This design was run with a modified .lib file in place of the original IHP SG13G2 PDK's. Gate delays, capacitances and power were changed (see the excerpt below), so these are not the results of the original IHP SG13G2. The PDK's .lef, .gds and wire RC files are unchanged.

File: src/rtl/hsid_pkg.sv
// Shared widths and state encodings for the HSI library matching datapath.
// Latency: n/a (declarations only).
// Backpressure: n/a (declarations only).
package hsid_pkg;

    localparam int HSID_DATA_WIDTH        = 16;
    localparam int HSID_DATA_WIDTH_MUL    = 32;
    localparam int HSID_DATA_WIDTH_ACC    = 40;
    localparam int HSID_HSP_BANDS_WIDTH   = 7;
    localparam int HSID_HSP_LIBRARY_WIDTH = 6;

    // MSE engine sequencing; MSE_DIV is only reachable when the mean divider is built.
    typedef enum logic [1:0] {
        MSE_IDLE    = 2'd0,
        MSE_COMPUTE = 2'd1,
        MSE_DRAIN   = 2'd2,
        MSE_DIV     = 2'd3
    } hsid_mse_state_t;

endpackage

File: src/rtl/hsid_div_seq.sv
// Unsigned restoring divider, one quotient bit per cycle.
// Latency: DIVIDEND_WIDTH cycles after start_i; done_o/quotient_o are valid combinationally in the final step cycle.
// Backpressure: none; a new start_i restarts the division, rst_i aborts it.
module hsid_div_seq
    import hsid_pkg::*;
#(
    parameter int DIVIDEND_WIDTH = HSID_DATA_WIDTH_ACC,
    parameter int DIVISOR_WIDTH  = HSID_HSP_BANDS_WIDTH
) (
    input  logic                      clk_i,
    input  logic                      rst_i,
    input  logic                      start_i,
    input  logic [DIVIDEND_WIDTH-1:0] dividend_i,
    input  logic [DIVISOR_WIDTH-1:0]  divisor_i,
    output logic                      done_o,
    output logic [DIVIDEND_WIDTH-1:0] quotient_o
);

    localparam int CNT_W = $clog2(DIVIDEND_WIDTH + 1);

    logic                      busy_q;
    logic [CNT_W-1:0]          cnt_q;
    logic [DIVISOR_WIDTH-1:0]  rem_q;
    logic [DIVISOR_WIDTH-1:0]  divisor_q;
    logic [DIVIDEND_WIDTH-1:0] quo_q;

    logic [DIVISOR_WIDTH:0]    rem_sh;
    logic                      rem_ge;
    logic [DIVISOR_WIDTH-1:0]  rem_nxt;
    logic [DIVIDEND_WIDTH-1:0] quo_nxt;

    // One restoring step: shift the next dividend bit into the remainder and
    // subtract the divisor when it fits. The remainder always stays below the
    // divisor, so it never needs more than DIVISOR_WIDTH bits between steps.
    always_comb begin
        rem_sh  = {rem_q, quo_q[DIVIDEND_WIDTH-1]};
        rem_ge  = (rem_sh >= {1'b0, divisor_q});
        rem_nxt = rem_sh[DIVISOR_WIDTH-1:0];
        if (rem_ge) begin
            rem_nxt = DIVISOR_WIDTH'(rem_sh - {1'b0, divisor_q});
        end
        quo_nxt = {quo_q[DIVIDEND_WIDTH-2:0], rem_ge};
    end

    assign done_o     = busy_q && (cnt_q == CNT_W'(1));
    assign quotient_o = quo_nxt;

    // Load operands on start, then iterate until every dividend bit has been consumed.
    always_ff @(posedge clk_i) begin
        if (rst_i) begin
            busy_q    <= 1'b0;
            cnt_q     <= '0;
            rem_q     <= '0;
            divisor_q <= '0;
            quo_q     <= '0;
        end else if (start_i) begin
            busy_q    <= 1'b1;
            cnt_q     <= CNT_W'(DIVIDEND_WIDTH);
            rem_q     <= '0;
            divisor_q <= divisor_i;
            quo_q     <= dividend_i;
        end else if (busy_q) begin
            rem_q <= rem_nxt;
            quo_q <= quo_nxt;
            cnt_q <= cnt_q - CNT_W'(1);
            if (cnt_q == CNT_W'(1)) begin
                busy_q <= 1'b0;
            end
        end
    end

endmodule

File: src/rtl/hsid_mse.sv
// Per-library-pixel squared-error engine: 3-stage diff/square/accumulate over a band stream.
// Latency: last band handshake at t -> mse_valid_o at t+3 (t+43 with HSID_MSE_MEAN_EN dividing by band count).
// Backpressure: band_ready_o is high only in MSE_COMPUTE; one band per cycle, no internal stalls.
module hsid_mse
    import hsid_pkg::*;
#(
    parameter int DATA_WIDTH        = HSID_DATA_WIDTH,
    parameter int DATA_WIDTH_MUL    = HSID_DATA_WIDTH_MUL,
    parameter int DATA_WIDTH_ACC    = HSID_DATA_WIDTH_ACC,
    parameter int HSP_BANDS_WIDTH   = HSID_HSP_BANDS_WIDTH,
    parameter int HSP_LIBRARY_WIDTH = HSID_HSP_LIBRARY_WIDTH
) (
    input  logic                         clk_i,
    input  logic                         rst_i,
    input  logic                         clear_i,
    input  logic                         start_i,
    input  logic [HSP_BANDS_WIDTH-1:0]   hsp_bands_i,
    input  logic [HSP_LIBRARY_WIDTH-1:0] hsp_id_i,
    input  logic                         band_valid_i,
    output logic                         band_ready_o,
    input  logic [DATA_WIDTH-1:0]        hsp_ref_i,
    input  logic [DATA_WIDTH-1:0]        hsp_lib_i,
    output logic                         mse_valid_o,
    output logic [DATA_WIDTH_ACC-1:0]    mse_value_o,
    output logic [HSP_LIBRARY_WIDTH-1:0] mse_id_o,
    output logic                         busy_o,
    output logic                         error_o
);

    hsid_mse_state_t state_q, state_d;

    logic                        clr;
    logic                        idle;
    logic                        start_ok;
    logic                        start_bad;
    logic                        hs;
    logic                        last_band;
    logic                        drain_done;
    logic                        result_done;
    logic [DATA_WIDTH_ACC-1:0]   result_val;

    logic [HSP_BANDS_WIDTH-1:0]  bands_q;
    logic [HSP_BANDS_WIDTH-1:0]  cnt_q;

    logic                        s1_vld, s1_last;
    logic [DATA_WIDTH:0]         s1_diff;
    logic signed [2*DATA_WIDTH+1:0] diff_ext;
    logic                        s2_vld, s2_last;
    logic [DATA_WIDTH_MUL-1:0]   s2_sq;
    logic [DATA_WIDTH_ACC-1:0]   acc_q;
    logic [DATA_WIDTH_ACC-1:0]   acc_nxt;
    logic                        mse_valid_q;

    assign clr        = rst_i || clear_i;
    assign idle       = (state_q == MSE_IDLE);
    assign start_ok   = idle && start_i && (hsp_bands_i != '0);
    assign start_bad  = idle && start_i && (hsp_bands_i == '0);
    assign band_ready_o = (state_q == MSE_COMPUTE);
    assign busy_o     = !idle;
    assign hs         = band_valid_i && band_ready_o;
    assign last_band  = hs && (cnt_q == bands_q - HSP_BANDS_WIDTH'(1));
    assign drain_done = (state_q == MSE_DRAIN) && s2_vld && s2_last;

    // Sign-extend the difference so the square is formed at full precision before truncation.
    assign diff_ext = {{(DATA_WIDTH+1){s1_diff[DATA_WIDTH]}}, s1_diff};
    assign acc_nxt  = s2_vld ? (acc_q + DATA_WIDTH_ACC'(s2_sq)) : acc_q;

`ifdef HSID_MSE_MEAN_EN
    logic                      div_done;
    logic [DATA_WIDTH_ACC-1:0] div_quo;

    // The divider is loaded with the final sum in the same cycle the last square lands.
    hsid_div_seq #(
        .DIVIDEND_WIDTH (DATA_WIDTH_ACC),
        .DIVISOR_WIDTH  (HSP_BANDS_WIDTH)
    ) u_div (
        .clk_i      (clk_i),
        .rst_i      (clr),
        .start_i    (drain_done),
        .dividend_i (acc_nxt),
        .divisor_i  (bands_q),
        .done_o     (div_done),
        .quotient_o (div_quo)
    );

    assign result_done = (state_q == MSE_DIV) && div_done;
    assign result_val  = div_quo;
`else
    assign result_done = drain_done;
    assign result_val  = acc_nxt;
`endif

    // State register; clear behaves exactly like reset.
    always_ff @(posedge clk_i) begin
        if (clr) begin
            state_q <= MSE_IDLE;
        end else begin
            state_q <= state_d;
        end
    end

    // Next-state sequencing: idle -> stream bands -> drain pipeline -> (divide) -> idle.
    always_comb begin
        state_d = state_q;
        case (state_q)
            MSE_IDLE:    if (start_ok)   state_d = MSE_COMPUTE;
            MSE_COMPUTE: if (last_band)  state_d = MSE_DRAIN;
`ifdef HSID_MSE_MEAN_EN
            MSE_DRAIN:   if (drain_done) state_d = MSE_DIV;
            MSE_DIV:     if (div_done)   state_d = MSE_IDLE;
`else
            MSE_DRAIN:   if (drain_done) state_d = MSE_IDLE;
            MSE_DIV:                     state_d = MSE_IDLE;
`endif
            default:                     state_d = MSE_IDLE;
        endcase
    end

    // Job context: band count latched on accepted start, handshake counter from zero.
    always_ff @(posedge clk_i) begin
        if (clr) begin
            bands_q <= '0;
            cnt_q   <= '0;
        end else if (start_ok) begin
            bands_q <= hsp_bands_i;
            cnt_q   <= '0;
        end else if (hs) begin
            cnt_q   <= cnt_q + HSP_BANDS_WIDTH'(1);
        end
    end

    // Stage 1: signed difference of the accepted band pair, tagged with last-band.
    always_ff @(posedge clk_i) begin
        if (clr) begin
            s1_vld  <= 1'b0;
            s1_last <= 1'b0;
            s1_diff <= '0;
        end else begin
            s1_vld  <= hs;
            s1_last <= last_band;
            if (hs) begin
                s1_diff <= {1'b0, hsp_ref_i} - {1'b0, hsp_lib_i};
            end
        end
    end

    // Stage 2: square of the difference, truncated to the multiplier width.
    always_ff @(posedge clk_i) begin
        if (clr) begin
            s2_vld  <= 1'b0;
            s2_last <= 1'b0;
            s2_sq   <= '0;
        end else begin
            s2_vld  <= s1_vld;
            s2_last <= s1_last;
            if (s1_vld) begin
                s2_sq <= DATA_WIDTH_MUL'(diff_ext * diff_ext);
            end
        end
    end

    // Stage 3: running sum of squares, restarted by every accepted start.
    always_ff @(posedge clk_i) begin
        if (clr) begin
            acc_q <= '0;
        end else if (start_ok) begin
            acc_q <= '0;
        end else begin
            acc_q <= acc_nxt;
        end
    end

    // Result registers: value/id hold until the next accepted start; valid and error are pulses.
    always_ff @(posedge clk_i) begin
        if (clr) begin
            mse_valid_q <= 1'b0;
            mse_value_o <= '0;
            mse_id_o    <= '0;
            error_o     <= 1'b0;
        end else begin
            mse_valid_q <= result_done;
            error_o     <= start_bad;
            if (start_ok) begin
                mse_value_o <= '0;
                mse_id_o    <= hsp_id_i;
            end else if (result_done) begin
                mse_value_o <= result_val;
            end
        end
    end

    // A clear arriving in the pulse cycle itself still kills the pulse.
    assign mse_valid_o = mse_valid_q && !clr;

endmodule

File: config.mk
export PLATFORM = ihp-sg13g2
export DESIGN_NAME = hsid_mse
export DESIGN_NICKNAME = d
export VERILOG_FILES = /design/src/rtl/hsid_pkg.sv /design/src/rtl/hsid_div_seq.sv /design/src/rtl/hsid_mse.sv
export SDC_FILE = /design/constraint.sdc
export NUM_CORES = 1
export LEC_CHECK = 0
export BUFFER_PORTS_ARGS = -buffer_cell sg13g2_buf_2
export CAP_MARGIN = 40
export CORE_MARGIN = 24
export CORE_UTILIZATION = 63
export CTS_CLUSTER_SIZE = 4
export DETAILED_ROUTE_END_ITERATION = 6
export GPL_TIMING_DRIVEN = 0
export LIB_FILES = /design/modified/sg13g2_stdcell_typ_1p20V_25C.lib
export PLACE_DENSITY = 0.89
export SKIP_LAST_GASP = 1
export SYNTH_ARGS = -nofsm -noshare
export SYNTH_HDL_FRONTEND = slang
export SYNTH_SLANG_ARGS = --single-unit
File: constraint.sdc
create_clock -name clk_i -period 6.79 [get_ports clk_i]
set_clock_uncertainty 0.1 [all_clocks]
set_input_delay 0.679 -clock clk_i [delete_from_list [all_inputs] [get_ports clk_i]]
set_output_delay 0.679 -clock clk_i [all_outputs]
set_load 0.005 [all_outputs]
File: ihp-sg13g2_excerpts/config.mk
# Some lines of ihp-sg13g2/config.mk
# A value set with ?= is a default, which the design's own settings replace.
export DONT_USE_CELLS += \
sg13g2_lgcp_1 \
sg13g2_sighold \
sg13g2_slgcp_1 \
sg13g2_dfrbp_2
export IO_PLACER_V ?= Metal2
export IO_PLACER_H ?= Metal3
export CORE_MARGIN ?= 17.5
export PLACE_DENSITY ?= 0.65
export MIN_ROUTING_LAYER    ?= Metal2
export MAX_ROUTING_LAYER    ?= Metal5
File: ihp-sg13g2_excerpts/tech.lef
# Some lines of ihp-sg13g2/lef/sg13g2_tech.lef
LAYER Metal1
  TYPE ROUTING ;
  DIRECTION HORIZONTAL ;
  PITCH 0.42 ;
  WIDTH 0.16 ;
END Metal1
LAYER Metal2
  TYPE ROUTING ;
  DIRECTION VERTICAL ;
  PITCH 0.48 ;
  WIDTH 0.20 ;
END Metal2
LAYER Metal3
  TYPE ROUTING ;
  DIRECTION HORIZONTAL ;
  PITCH 0.42 ;
  WIDTH 0.20 ;
END Metal3
LAYER Metal4
  TYPE ROUTING ;
  DIRECTION VERTICAL ;
  PITCH 0.48 ;
  WIDTH 0.20 ;
END Metal4
LAYER Metal5
  TYPE ROUTING ;
  DIRECTION HORIZONTAL ;
  PITCH 0.42 ;
  WIDTH 0.20 ;
END Metal5
# Some lines of ihp-sg13g2/lef/sg13g2_stdcell.lef
SITE CoreSite
  CLASS CORE ;
  SIZE 0.48 BY 3.78 ;
END CoreSite
File: ihp-sg13g2_excerpts/setRC.tcl
# Some lines of ihp-sg13g2/setRC.tcl
# Resistance in kohm and capacitance in pF, per um of wire. Final timing uses extracted values instead.
set_layer_rc -layer Metal2 -resistance 2.53519E-03 -capacitance 1.69121E-04
set_layer_rc -layer Metal3 -resistance 1.54329E-03 -capacitance 1.82832E-04
set_layer_rc -layer Metal4 -resistance 6.31424E-04 -capacitance 1.66454E-04
set_layer_rc -layer Metal5 -resistance 6.84051E-04 -capacitance 8.57431E-05
set_wire_rc -signal -resistance 2.07259E-03 -capacitance 1.73072E-04
set_wire_rc -clock -resistance 2.48603E-03 -capacitance 1.44812E-04
File: ihp-sg13g2_excerpts/modified/cells.lib
/* modified .lib (not the original values) */
/* Excerpt of the modified library that the flow read. Cells: for some kinds of gate, the type with
   the most instances after synthesis of run 1. It also covers part of the worst setup path after
   synthesis of run 1. Some of that path's arcs have their delay table, with only the index points
   near the path's slews and loads. Further tables are examples, with their first few index points
   only. Everything else is left out. */
/* /design/modified/sg13g2_stdcell_typ_1p20V_25C.lib (modified) */
library (sg13g2_stdcell_typ_1p20V_25C) {
  delay_model : table_lookup;
  capacitive_load_unit (1,pf);
  leakage_power_unit : "1pW";
  time_unit : "1ns";
  voltage_unit : "1V";
  input_threshold_pct_fall : 50;
  input_threshold_pct_rise : 50;
  nom_voltage : 1.2;
  output_threshold_pct_fall : 50;
  output_threshold_pct_rise : 50;
  slew_lower_threshold_pct_fall : 20;
  slew_lower_threshold_pct_rise : 20;
  slew_upper_threshold_pct_fall : 80;
  slew_upper_threshold_pct_rise : 80;
  power_lut_template (POWER_7x7ds1) {
    variable_1 : input_transition_time;
    variable_2 : total_output_net_capacitance;
  }
  lu_table_template (TIMING_DELAY_7x7ds1) {
    variable_1 : input_net_transition;
    variable_2 : total_output_net_capacitance;
  }
  power_lut_template (passive_POWER_7x1ds1) {
    variable_1 : input_transition_time;
  }
  cell (sg13g2_a21oi_1) {
    area : 9.072;
    cell_leakage_power : 49.2251;
    pin (Y) {
      direction : "output";
      function : "!((A1*A2)+B1)";
    }
    pin (A1) {
      direction : "input";
      capacitance : 0.00373726;
    }
    pin (A2) {
      direction : "input";
      capacitance : 0.00378137;
    }
    pin (B1) {
      direction : "input";
      capacitance : 0.00356908;
    }
  }
  cell (sg13g2_a21oi_2) {
    area : 14.5152;
    pin (Y) {
      direction : "output";
      function : "!((A1*A2)+B1)";
      timing () {
        related_pin : "A1";
        timing_sense : negative_unate;
        timing_type : combinational;
        cell_rise (TIMING_DELAY_7x7ds1) {
          index_1 ("0.174, 0.3294");
          index_2 ("0.001, 0.0468");
          values ( \
            "0.0938803, 0.278485", \
            "0.111371, 0.334274" \
          );
        }
      }
    }
    pin (A1) {
      direction : "input";
      capacitance : 0.00720817;
    }
    pin (A2) {
      direction : "input";
      capacitance : 0.00753955;
    }
    pin (B1) {
      direction : "input";
      capacitance : 0.00699374;
    }
  }
  cell (sg13g2_and2_1) {
    area : 9.072;
    cell_leakage_power : 63.3006;
    pin (X) {
      direction : "output";
      function : "(A*B)";
      timing () {
        related_pin : "A";
        timing_sense : positive_unate;
        timing_type : combinational;
        cell_rise (TIMING_DELAY_7x7ds1) {
          index_1 ("0.0186, 0.0966, 0.174");
          index_2 ("0.001, 0.0234, 0.039");
          values ( \
            "0.0769051, 0.156695, 0.207391", \
            "0.114245, 0.195164, 0.245772", \
            "0.138749, 0.220626, 0.271496" \
          );
        }
      }
    }
    pin (A) {
      direction : "input";
      capacitance : 0.00221203;
    }
    pin (B) {
      direction : "input";
      capacitance : 0.00220642;
    }
  }
  cell (sg13g2_buf_1) {
    area : 7.2576;
    cell_leakage_power : 56.2617;
    pin (X) {
      direction : "output";
      function : "A";
    }
    pin (A) {
      direction : "input";
      capacitance : 0.00278397;
    }
  }
  cell (sg13g2_buf_4) {
    area : 14.5152;
    pin (X) {
      direction : "output";
      function : "A";
      timing () {
        related_pin : "A";
        timing_sense : positive_unate;
        timing_type : combinational;
        cell_fall (TIMING_DELAY_7x7ds1) {
          index_1 ("0.0966, 0.174, 0.3294");
          index_2 ("0.001, 0.0936, 0.156");
          values ( \
            "0.113823, 0.188163, 0.228712", \
            "0.141958, 0.218676, 0.259189", \
            "0.181994, 0.264234, 0.304887" \
          );
        }
      }
    }
    pin (A) {
      direction : "input";
      capacitance : 0.00455364;
    }
  }
  cell (sg13g2_dfrbpq_1) {
    area : 48.9888;
    cell_leakage_power : 255.258;
    pin (Q) {
      direction : "output";
      function : "IQ";
      timing () {
        related_pin : "CLK";
        timing_sense : non_unate;
        timing_type : rising_edge;
        cell_rise (TIMING_DELAY_7x7ds1) {
          index_1 ("0.0186, 0.0966, 0.174");
          index_2 ("0.001, 0.0234");
          values ( \
            "0.162564, 0.230418", \
            "0.201638, 0.27009", \
            "0.228334, 0.29666" \
          );
        }
      }
    }
    pin (CLK) {
      direction : "input";
      capacitance : 0.00332362;
      internal_power () {
        rise_power (passive_POWER_7x1ds1) {
          index_1 ("0.0186, 0.0966, 0.174");
          values ( \
            "0.0133666, 0.0128992, 0.0129311" \
          );
        }
      }
    }
    pin (D) {
      direction : "input";
      capacitance : 0.00170354;
    }
    pin (RESET_B) {
      direction : "input";
      capacitance : 0.00610399;
    }
    ff (IQ,IQN) {
      clear : "RESET_B'";
      clocked_on : "CLK";
      next_state : "D";
    }
  }
  cell (sg13g2_inv_1) {
    area : 5.4432;
    cell_leakage_power : 27.0914;
    pin (Y) {
      direction : "output";
      function : "!(A)";
      timing () {
        related_pin : "A";
        timing_sense : negative_unate;
        timing_type : combinational;
        cell_rise (TIMING_DELAY_7x7ds1) {
          index_1 ("0.0186, 0.0966");
          index_2 ("0.001, 0.0234, 0.039");
          values ( \
            "0.0281736, 0.116309, 0.175548", \
            "0.0545718, 0.174509, 0.236109" \
          );
        }
      }
    }
    pin (A) {
      direction : "input";
      capacitance : 0.00306817;
    }
  }
  cell (sg13g2_mux2_1) {
    area : 18.144;
    cell_leakage_power : 152.73;
    pin (X) {
      direction : "output";
      function : "(!S*A0)+(S*A1)";
      timing () {
        related_pin : "A0";
        timing_sense : positive_unate;
        timing_type : combinational;
        cell_rise (TIMING_DELAY_7x7ds1) {
          index_1 ("0.0186, 0.0966");
          index_2 ("0.001, 0.0234, 0.039");
          values ( \
            "0.0730967, 0.138437, 0.179507", \
            "0.105955, 0.171603, 0.212762" \
          );
        }
      }
    }
    pin (A0) {
      direction : "input";
      capacitance : 0.00333666;
    }
    pin (A1) {
      direction : "input";
      capacitance : 0.00346153;
    }
    pin (S) {
      direction : "input";
      capacitance : 0.00606037;
    }
  }
  cell (sg13g2_nand2_1) {
    area : 7.2576;
    cell_leakage_power : 40.6228;
    pin (Y) {
      direction : "output";
      function : "!(A*B)";
    }
    pin (A) {
      direction : "input";
      capacitance : 0.00265506;
    }
    pin (B) {
      direction : "input";
      capacitance : 0.00273987;
    }
  }
  cell (sg13g2_nand2_2) {
    area : 10.8864;
    pin (Y) {
      direction : "output";
      function : "!(A*B)";
      timing () {
        related_pin : "B";
        timing_sense : negative_unate;
        timing_type : combinational;
        cell_fall (TIMING_DELAY_7x7ds1) {
          index_1 ("0.0186, 0.0966, 0.174, 0.3294");
          index_2 ("0.001, 0.0468");
          values ( \
            "0.0553407, 0.219755", \
            "0.0946366, 0.280752", \
            "0.116698, 0.33281", \
            "0.144272, 0.418277" \
          );
        }
      }
    }
    pin (A) {
      direction : "input";
      capacitance : 0.00514429;
    }
    pin (B) {
      direction : "input";
      capacitance : 0.00525608;
    }
  }
  cell (sg13g2_nor2_1) {
    area : 7.2576;
    cell_leakage_power : 45.6079;
    pin (Y) {
      direction : "output";
      function : "!(A+B)";
    }
    pin (A) {
      direction : "input";
      capacitance : 0.00301027;
    }
    pin (B) {
      direction : "input";
      capacitance : 0.00288987;
    }
  }
  cell (sg13g2_nor3_2) {
    area : 16.3296;
    pin (Y) {
      direction : "output";
      function : "!(A+B+C)";
      timing () {
        related_pin : "C";
        timing_sense : negative_unate;
        timing_type : combinational;
        cell_fall (TIMING_DELAY_7x7ds1) {
          index_1 ("0.174, 0.3294");
          index_2 ("0.001, 0.0468, 0.078");
          values ( \
            "0.0875689, 0.251477, 0.322187", \
            "0.109028, 0.335113, 0.425505" \
          );
        }
      }
    }
    pin (A) {
      direction : "input";
      capacitance : 0.00570209;
    }
    pin (B) {
      direction : "input";
      capacitance : 0.00569428;
    }
    pin (C) {
      direction : "input";
      capacitance : 0.00551613;
    }
  }
  cell (sg13g2_o21ai_1) {
    area : 9.072;
    cell_leakage_power : 64.5864;
    pin (Y) {
      direction : "output";
      function : "!((A1+A2)*B1)";
      timing () {
        related_pin : "A1";
        timing_sense : negative_unate;
        timing_type : combinational;
        cell_rise (TIMING_DELAY_7x7ds1) {
          index_1 ("0.0186, 0.0966");
          index_2 ("0.001, 0.0234");
          values ( \
            "0.0935781, 0.313078", \
            "0.133488, 0.358445" \
          );
        }
      }
      internal_power () {
        related_pin : "B1";
        rise_power (POWER_7x7ds1) {
          index_1 ("0.0186, 0.0966");
          index_2 ("0.001, 0.0234");
          values ( \
            "0.00269278, 0.00350936", \
            "0.00244892, 0.00313407" \
          );
        }
      }
    }
    pin (A1) {
      direction : "input";
      capacitance : 0.00367499;
    }
    pin (A2) {
      direction : "input";
      capacitance : 0.00364125;
    }
    pin (B1) {
      direction : "input";
      capacitance : 0.0034985;
    }
  }
  cell (sg13g2_or2_1) {
    area : 9.072;
    cell_leakage_power : 48.2559;
    pin (X) {
      direction : "output";
      function : "(A+B)";
      timing () {
        related_pin : "A";
        timing_sense : positive_unate;
        timing_type : combinational;
        cell_rise (TIMING_DELAY_7x7ds1) {
          index_1 ("0.0186, 0.0966, 0.174");
          index_2 ("0.001, 0.0234, 0.039");
          values ( \
            "0.0563667, 0.122341, 0.165774", \
            "0.0935304, 0.160028, 0.203514", \
            "0.117497, 0.184864, 0.228309" \
          );
        }
      }
    }
    pin (A) {
      direction : "input";
      capacitance : 0.00254281;
    }
    pin (B) {
      direction : "input";
      capacitance : 0.00236603;
    }
  }
  cell (sg13g2_tiehi) {
    area : 7.2576;
    cell_leakage_power : 23.2264;
    pin (L_HI) {
      direction : "output";
      function : "1";
    }
  }
  cell (sg13g2_xnor2_1) {
    area : 14.5152;
    cell_leakage_power : 99.3312;
    pin (Y) {
      direction : "output";
      function : "!(A^B)";
      timing () {
        related_pin : "B";
        timing_sense : non_unate;
        timing_type : combinational;
        cell_rise (TIMING_DELAY_7x7ds1) {
          index_1 ("0.0966, 0.174");
          index_2 ("0.001, 0.0234");
          values ( \
            "0.115422, 0.330821", \
            "0.142576, 0.38326" \
          );
        }
      }
      internal_power () {
        related_pin : "B";
        rise_power (POWER_7x7ds1) {
          index_1 ("0.0186, 0.0966, 0.174");
          index_2 ("0.001, 0.0234");
          values ( \
            "0.0114547, 0.0114071", \
            "0.0109692, 0.0111962", \
            "0.0109772, 0.0112162" \
          );
        }
      }
    }
    pin (A) {
      direction : "input";
      capacitance : 0.00511583;
    }
    pin (B) {
      direction : "input";
      capacitance : 0.00463036;
    }
  }
}
(results with the modified .lib)
=== Use of the excerpt's cells after synthesis of run 1 ===
{| class="wikitable"
|+ Instances and area
! library cell !! count !! total area (um^2)
|-
| nand2_1 || 430 || 3120.8
|-
| nor2_1 || 418 || 3033.7
|-
| xnor2_1 || 392 || 5690.0
|-
| o21ai_1 || 346 || 3138.9
|-
| a21oi_1 || 298 || 2703.5
|-
| buf_1 || 293 || 2126.5
|-
| dfrbpq_1 || 156 || 7642.3
|-
| and2_1 || 93 || 843.7
|-
| inv_1 || 89 || 484.4
|-
| or2_1 || 54 || 489.9
|-
| mux2_1 || 47 || 852.8
|-
| buf_4 || 31 || 450.0
|-
| nand2_2 || 10 || 108.9
|-
| nor3_2 || 5 || 81.6
|-
| a21oi_2 || 4 || 58.1
|-
| tiehi || 1 || 7.3
|-
| other types (21) || 1021 || 11849.8
|-
| total || 3688 || 42681.9
|}

=== Cell delays on the worst setup path before layout of run 1 ===
No wires, ideal clock.

* Kind: register -> register
* Clock arrival at the launching flip-flop: 0.0000 ns

{| class="wikitable"
|+ Arc by arc
! library cell !! arc !! edge in and out !! input slew (ns) !! output load (pF) !! cell delay (ns) !! arrival at the output (ns)
|-
| dfrbpq_1 || CLK -> Q || rise -> rise || 0.0000 || 0.0213 || 0.2147 || 0.2147
|-
| buf_16 || A -> X || rise -> rise || 0.0990 || 0.0338 || 0.1151 || 0.3298
|-
| nand2_2 || B -> Y || rise -> fall || 0.0297 || 0.0080 || 0.0867 || 0.4164
|-
| xor2_1 || B -> X || fall -> rise || 0.0635 || 0.0188 || 0.2657 || 0.6821
|-
| xor2_1 || B -> X || rise -> fall || 0.2794 || 0.0168 || 0.3192 || 1.0014
|-
| o21ai_1 || A2 -> Y || fall -> rise || 0.2423 || 0.0128 || 0.3128 || 1.3142
|-
| nand4_1 || C -> Y || rise -> fall || 0.2638 || 0.0110 || 0.3765 || 1.6907
|-
| a21oi_2 || A1 -> Y || fall -> rise || 0.2862 || 0.0104 || 0.1502 || 1.8409
|-
| xnor2_1 || A -> Y || rise -> rise || 0.1048 || 0.0109 || 0.2213 || 2.0622
|-
| xnor2_1 || A -> Y || rise -> rise || 0.2180 || 0.0046 || 0.2223 || 2.2845
|-
| xnor2_1 || B -> Y || rise -> rise || 0.1507 || 0.0118 || 0.2463 || 2.5309
|-
| xor2_1 || A -> X || rise -> rise || 0.2174 || 0.0046 || 0.2531 || 2.7840
|-
| xnor2_1 || B -> Y || rise -> rise || 0.1289 || 0.0195 || 0.3136 || 3.0976
|-
| xnor2_1 || A -> Y || rise -> rise || 0.3010 || 0.0135 || 0.3239 || 3.4215
|-
| nor3_2 || C -> Y || rise -> fall || 0.2559 || 0.0062 || 0.1214 || 3.5429
|-
| nand3b_1 || C -> Y || fall -> rise || 0.0956 || 0.0029 || 0.1125 || 3.6554
|-
| nand3b_1 || C -> Y || rise -> fall || 0.0873 || 0.0044 || 0.1706 || 3.8260
|-
| buf_4 || A -> X || fall -> fall || 0.1111 || 0.0148 || 0.1303 || 3.9562
|-
| a22oi_1 || B2 -> Y || fall -> rise || 0.0338 || 0.0114 || 0.1366 || 4.0929
|-
| a21oi_1 || A2 -> Y || rise -> fall || 0.1598 || 0.0036 || 0.1183 || 4.2111
|-
| o21ai_1 || A1 -> Y || fall -> rise || 0.0676 || 0.0055 || 0.1632 || 4.3743
|-
| nand2_2 || B -> Y || rise -> fall || 0.1352 || 0.0082 || 0.1375 || 4.5118
|-
| a221oi_1 || B1 -> Y || fall -> rise || 0.0814 || 0.0052 || 0.1808 || 4.6926
|-
| xnor2_1 || A -> Y || rise -> rise || 0.1588 || 0.0038 || 0.1986 || 4.8912
|-
| a21oi_1 || A2 -> Y || rise -> fall || 0.1205 || 0.0017 || 0.0957 || 4.9869
|}

* Data arrival time: 4.9869 ns
* Data required time: 6.5492 ns
* Setup slack: 1.5624 ns

(results with the modified .lib)
==> run_results.csv, run 1 <==
group,metric,value,unit
floorplan,core_area,66900,µm²
sta,fmax,148,MHz
detailed_routing,ant_nets,0,
cts,clock_latency,0.48,ns
detailed_routing,vias,30300,
floorplan,ioPinCount,100,
place,dpl_cell_area,45900,µm²
critical_path,cp_max_fo,8,
sta,finalHoldViolCount,0,
place,dpl.hpwl,93800,µm
detailed_routing,drt_iter0_drc,3342,
global_route,antenna_found_initial,0,
critical_path,r2r_slack,0.02,ns
cts,cts_tree,"built",
floorplan,die_h,308,µm
detailed_routing,route.metal3.wl,49100,µm
detailed_routing,dr_wl_metal4,19600,µm
sta,setup_viol,0,
cells_and_area,syn_to_final_growth,19.2,%
yosys,seq_area_frac_synth,17.9,%
cts,hold_buffers,0,
sta,setup_tns,0,ns
detailed_routing,wirelength,126000,µm
cells_and_area,fin_area,50900,µm²
critical_path,start_kind,"flop",
critical_path,critical_path.most_common_cell,"o21ai_1",
cts,cts-root-buf,"buf_8",
floorplan,taps,0,
sta,period_minus_slack,6.77,ns
sta,drv_fanout,1,
critical_path,critical-path-slowest-cell,"a221oi_1",
status,violations,"fanout limit",
critical_path,critPathTopFamily,"compound AO/OA/AOI/OAI gates",
yosys,yosysWarnings,1,
yosys,syn_area_per_cell,11.6,µm²
yosys,syn_area,42700,µm²
cells_and_area,num_antenna_cells,0,
critical_path,path_buf_inv,8,
cells_and_area,layout-drive-gt1-share,12.5,%
pwr,p_per_area,57.5,nW/µm²
cells_and_area,fin_nets,4479,
yosys,yosys_most_used_dff,"dfrbpq_1",
cts,cts_buffer_depth,3,
pwr,vdd_ir_drop_max,2.55,mV
place,place.gp.congestion,0.610,
status,outcome,"finished with violations",
critical_path,critPathRequiredTime,7.02,ns
worst_hold_path,holdCritStartpoint,"s1_last$_SDFF_PP0_",
critical_path,max_stage_delay,0.52,ns
sta,grt_setup_unrepaired,"yes",
detailed_routing,wl_metal2,52300,µm
critical_path,critPathKind,"flop to flop",
pwr,power.total,0.00292,W
yosys,yosysUniqueCellTypes,37,
pwr,p_leak,608,nW
sta,worst_pin_slew,0.626,ns
sta,relSlewSlack,75.1,%
critical_path,r2r-start,"s1_diff[5]$_SDFFE_PP0P_",
detailed_routing,wl_per_cell,28.5,µm
critical_path,reg2reg_depth,29,
detailed_routing,drc_errors,0,
cells_and_area,fin_util,76.1,%
cts,cts_buffers,49,
place,io_buffers,94,
critical_path,endpoint_kind,"flop",
critical_path,worstPathArrival,7.00,ns
cts,cts.sinks,156,
detailed_routing,dr.pass1.iters,5,
flow_run,cap_violations,0,
critical_path,timing.rr.end,"s2_sq[30]$_SDFFE_PP0P_",
floorplan,die_w,308,µm
global_route,grt_overflow,0,
floorplan,start_util,63.8,%
yosys,synthCells,3688,
worst_hold_path,hold_end,"s2_last$_SDFF_PP0_",
floorplan,rows,68,
cts,htreeDepth,5,
global_route,grt_usage,15.6,%
worst_hold_path,holdPathStages,1,
global_route,grt_pass1_vias,25900,
global_route,grt_pass1_wl,176000,µm
sta,min_period_over_period,99.7,%
sta,slew_viol_final,0,
floorplan,die_area,95000,µm²
cts,path_clk_slew,0.03,ns
yosys,ys_seq_elements,156,
detailed_routing,vias_per_cell,6.83,
global_route,grt_max_degree,17,
worst_hold_path,hp-class,"flop to flop",
[layout make-up]
cell class / count / area (µm²)
buffer: 398 / 3670
timing repair buffer: 538 / 4860
clock buffer: 53 / 1540
sequential: 156 / 7640
multi-input combinational: 3039 / 31500
tie: 156 / 1130
fill: 2935 / 16000
inverter: 91 / 503
[report_power, final]
part / switching, W / internal [W] / total (W)
Sequential: 0.00000190 / 0.00151 / 0.00151
Clock: 0.000380 / 0.000800 / 0.00118
Combinational: 0.000130 / 0.000102 / 0.000232
Total: 0.000512 / 0.00241 / 0.00292
[per-layer routing]
layer   track usage [%]  part of all wire (%)
Metal4             2.64                    16
Metal2             35.9                    41
Metal5             1.63                   4.1
Metal3             23.6                    39
[cells by family after synthesis]
kind of cell / share of synthesized area, %
multiplexers: 2.00
XOR/XNOR: 19.8
flip-flops: 17.9
AO/OA/AOI/OAI: 20.5
AND/OR/NAND/NOR: 30.6
other: 0.0170
buffers and inverters: 9.28
[timing repair]
item,4_1_cts,5_1_grt
setup endpoints to repair,15,15
endpoints found under the hold margin,0,0
setup buffers,93,175
pin swaps,58,210
resized for setup,52,265
[worst register-to-register path: cells and delay by family (launching register included)]
| kind | cells | stage delay, ns |
|---|---|---|
| compound gates | 12 | 2.85 |
| xor+xnor | 6 | 1.55 |
| simple gates | 3 | 0.57 |
| buf+inv | 8 | 1.38 |
| flops | 1 | 0.20 |
[how the worst max path moves through the flow]
| stage | startpoint | to | slack (ns) | depth (start not counted) |
|---|---|---|---|---|
| finish | s1_diff[5]$_SDFFE_PP0P_ | s2_sq[30]$_SDFFE_PP0P_ | 0.02 | 29 |
| global route | s1_diff[10]$_SDFFE_PP0P_ | s2_sq[30]$_SDFFE_PP0P_ | -0.26 | 29 |
| CTS | s1_diff[7]$_SDFFE_PP0P_ | s2_sq[30]$_SDFFE_PP0P_ | -0.05 | 32 |
| detailed placement | s1_diff[8]$_SDFFE_PP0P_ | s2_sq[30]$_SDFFE_PP0P_ | -1.68 | 31 |
| global placement | s1_diff[1]$_SDFFE_PP0P_ | s2_sq[30]$_SDFFE_PP0P_ | -0.17 | 27 |
| floorplan | s1_diff[10]$_SDFFE_PP0P_ | s2_sq[28]$_SDFFE_PP0P_ | 1.56 | 24 |
[stage by stage]
stage               std cells  setup slack [ns]  hold WS, ns
finish                   4431            0.0196        0.177
global route             4431            -0.256        0.180
CTS                      4259           -0.0539        0.147
detailed placement       4113             -1.68        0.168
global placement         3937            -0.171        0.163
floorplan                3843              1.56        0.162
[cells in the mapped netlist, types with 54 or more instances]
master / instances / area share [%]
dfrbpq_1: 156 / 18
a21oi_1: 298 / 6.3
nor3_1: 86 / 1.8
or2_1: 54 / 1.1
nand4_1: 57 / 1.5
inv_1: 89 / 1.1
o21ai_1: 346 / 7.4
a21o_1: 78 / 2.3
buf_1: 293 / 5.0
and2_1: 93 / 2.0
xnor2_1: 392 / 13
nand2b_1: 84 / 1.8
nand2_1: 430 / 7.3
buf_2: 67 / 1.4
nor2b_1: 84 / 1.8
nor2_1: 418 / 7.1
nand3_1: 84 / 1.8
a221oi_1: 55 / 1.9
a22oi_1: 96 / 2.4
xor2_1: 189 / 6.4
[registers in the layout, indices dropped and copies added (netlist names)]
signal,flops
s2_sq,31
bands_q,7
s1_diff,17
s1_vld,1
cnt_q,7
state_q,2
error_o,1
mse_valid_q,1
s2_vld,1
s1_last,1
mse_value_o,40
acc_q,40
mse_id_o,6
s2_last,1
[placed cells by master, fill, tap and decap left out, drive strengths merged, types with 96 or more instances in the layout]
master,synthesis,routed
buf,401,989
nand2,440,440
nor2,420,420
xnor2,392,392
o21ai,346,346
a21oi,302,302
xor2,189,189
tiehi,1,156
dfrbpq,156,156
a22oi,96,96
No activity file was read; power rests on OpenSTA's default activity.
==> run 2, diff against run 1 <==
--- a/config.mk
+++ b/config.mk
@@ -13,6 +13,7 @@
 export DETAILED_ROUTE_END_ITERATION = 6
 export GPL_TIMING_DRIVEN = 0
 export LIB_FILES = /design/modified/sg13g2_stdcell_typ_1p20V_25C.lib
+export MAX_ROUTING_LAYER = Metal4
 export PLACE_DENSITY = 0.89
 export SKIP_LAST_GASP = 1
 export SYNTH_ARGS = -nofsm -noshare
(results with the modified .lib)
==> run_results.csv, run 2 (synthesized netlist as in run 1, its figures left out) <==
group,metric,value,unit
cells_and_area,top_regs,"acc_q x40, mse_value_o x40, s2_sq x31",
floorplan,rows,68,
worst_hold_path,hp-class,"flop to flop",
cells_and_area,layoutNonFillerInstCount,4435,
global_route,grt_max_degree,17,
cts,cts.sinks,156,
floorplan,die_h,308,µm
detailed_routing,dr.pass1.iters,7,
detailed_routing,route.metal3.wl,54300,µm
worst_hold_path,holdPathStages,1,
critical_path,cp_max_fo,8,
place,dpl_cell_area,45900,µm²
sta,fin_ws,-0.104,ns
critical_path,worstPathArrival,7.14,ns
critical_path,r2r-start,"s1_diff[5]$_SDFFE_PP0P_",
pwr,p_leak,609,nW
pwr,power.total,0.00293,W
cts,cts-root-buf,"buf_8",
cts,hold_buffers,0,
critical_path,critPathRequiredTime,7.03,ns
cts,cts_tree,"built",
cells_and_area,final_cell_mix,"551 x buf_1, 400 x nor2_1, 392 x nand2_1, 392 x xnor2_1, 346 x o21ai_1",
detailed_routing,ant_nets,0,
detailed_routing,wl_metal2,53900,µm
cells_and_area,num_antenna_cells,0,
floorplan,start_util,63.8,%
cells_and_area,layout-drive-gt1-share,13.0,%
detailed_routing,drt_iter0_drc,4469,
floorplan,taps,0,
global_route,grt_usage,21.6,%
status,outcome,"finished with violations",
floorplan,ioPinCount,100,
critical_path,timing.rr.end,"s2_sq[30]$_SDFFE_PP0P_",
sta,fmax,145,MHz
detailed_routing,vias,30500,
sta,min_period_over_period,102,%
sta,relSlewSlack,75.0,%
global_route,grt_pass1_vias,26000,
global_route,grt_overflow,0,
pwr,vdd_ir_drop_max,2.52,mV
sta,slew_viol_final,0,
sta,drv_fanout,1,
status,violations,"DRC, fanout limit, setup timing",
cts,clock_latency,0.52,ns
global_route,grt_pass1_wl,178000,µm
sta,period_minus_slack,6.89,ns
critical_path,endpoint_kind,"flop",
floorplan,die_area,95000,µm²
cells_and_area,syn_to_final_growth,19.5,%
sta,setup_viol,1,
floorplan,core_area,66900,µm²
sta,worst_pin_slew,0.627,ns
critical_path,start_kind,"flop",
detailed_routing,wl_per_cell,29.1,µm
worst_hold_path,hold_end,"s2_last$_SDFF_PP0_",
cells_and_area,fin_area,51000,µm²
critical_path,critPathKind,"flop to flop",
cts,cts_buffer_depth,3,
cts,path_clk_slew,0.03,ns
place,placed_cells,4113,
place,place.gp.congestion,0.768,
worst_hold_path,holdCritStartpoint,"s1_last$_SDFF_PP0_",
critical_path,max_stage_delay,0.51,ns
place,dp_slack,-1.68,ns
flow_run,cap_violations,0,
cells_and_area,mostFrequentLayoutCell,"buf_1",
critical_path,critical_path.most_common_cell,"o21ai_1",
critical_path,r2r_slack,-0.10,ns
critical_path,critical-path-slowest-cell,"a221oi_1",
detailed_routing,dr_wl_metal4,20700,µm
detailed_routing,vias_per_cell,6.88,
global_route,antenna_found_initial,0,
cts,htreeDepth,5,
pwr,p_per_area,57.4,nW/µm²
place,io_buffers,94,
sta,finalHoldViolCount,0,
cts,cts_buffers,49,
detailed_routing,drc_errors,495,
sta,grt_setup_unrepaired,"yes",
floorplan,die_w,308,µm
cells_and_area,fin_nets,4483,
sta,setup_tns,-0.104,ns
critical_path,reg2reg_depth,29,
detailed_routing,wirelength,129000,µm
place,dpl.hpwl,93800,µm
## run 2: power breakdown
part	switching (W)	total (W)	internal, W
Combinational	0.000131	0.000233	0.000102
Sequential	0.00000189	0.00151	0.00151
Clock	0.000378	0.00118	0.000804
## run 2: repair_timing
| action | in CTS | in global routing |
|---|---|---|
| hold endpoints to repair | 0 | 0 |
| resized for setup | 52 | 298 |
| pin swaps | 58 | 223 |
| endpoints found under the setup margin | 15 | 16 |
| setup buffers | 93 | 179 |
## run 2: final cells by class
class                           instances  area, µm²
Inverter                               91        503
Buffer                                399       3690
Tie cell                              156       1130
Timing Repair Buffer                  541       4930
Sequential cell                       156       7640
Fill cell                            2879      15800
Multi-Input combinational cell       3039      31600
Clock buffer                           53       1540
## run 2: per-stage QoR
stage	hold WS, ns	utilization [%]
final	0.167	76.3
after global routing	0.172	76.3
after CTS	0.147	72.3
after detailed placement	0.168	68.7
after global placement	0.163	66.8
after floorplan	0.162	-
## run 2: critical path: cells and delay by family, from the launching register on
family / cells / cell delay [ns]
compound gates: 12 / 2.88
simple gates: 3 / 0.57
buf+inv: 8 / 1.40
flops: 1 / 0.20
xor+xnor: 6 / 1.56
## run 2: layer usage
metal | GRT usage [%] | part of all wire, % | vias up
Metal1 | - | - | 13800
Metal3 | 25.2 | 42 | 3313
Metal2 | 37.3 | 42 | 13500
Metal5 | - | 0 | -
Metal4 | 1.51 | 16 | 0
## run 2: worst max-delay path by stage
stage	start	endpoint	slack (ns)	cells past startpoint
2_1_floorplan	s1_diff[10]$_SDFFE_PP0P_	s2_sq[28]$_SDFFE_PP0P_	1.56	24
3_3_place_gp	s1_diff[1]$_SDFFE_PP0P_	s2_sq[30]$_SDFFE_PP0P_	-0.17	27
3_5_place_dp	s1_diff[8]$_SDFFE_PP0P_	s2_sq[30]$_SDFFE_PP0P_	-1.68	31
4_1_cts	s1_diff[7]$_SDFFE_PP0P_	s2_sq[30]$_SDFFE_PP0P_	-0.05	32
5_1_grt	s1_diff[9]$_SDFFE_PP0P_	s2_sq[30]$_SDFFE_PP0P_	-0.35	27
6_report	s1_diff[5]$_SDFFE_PP0P_	s2_sq[30]$_SDFFE_PP0P_	-0.10	29
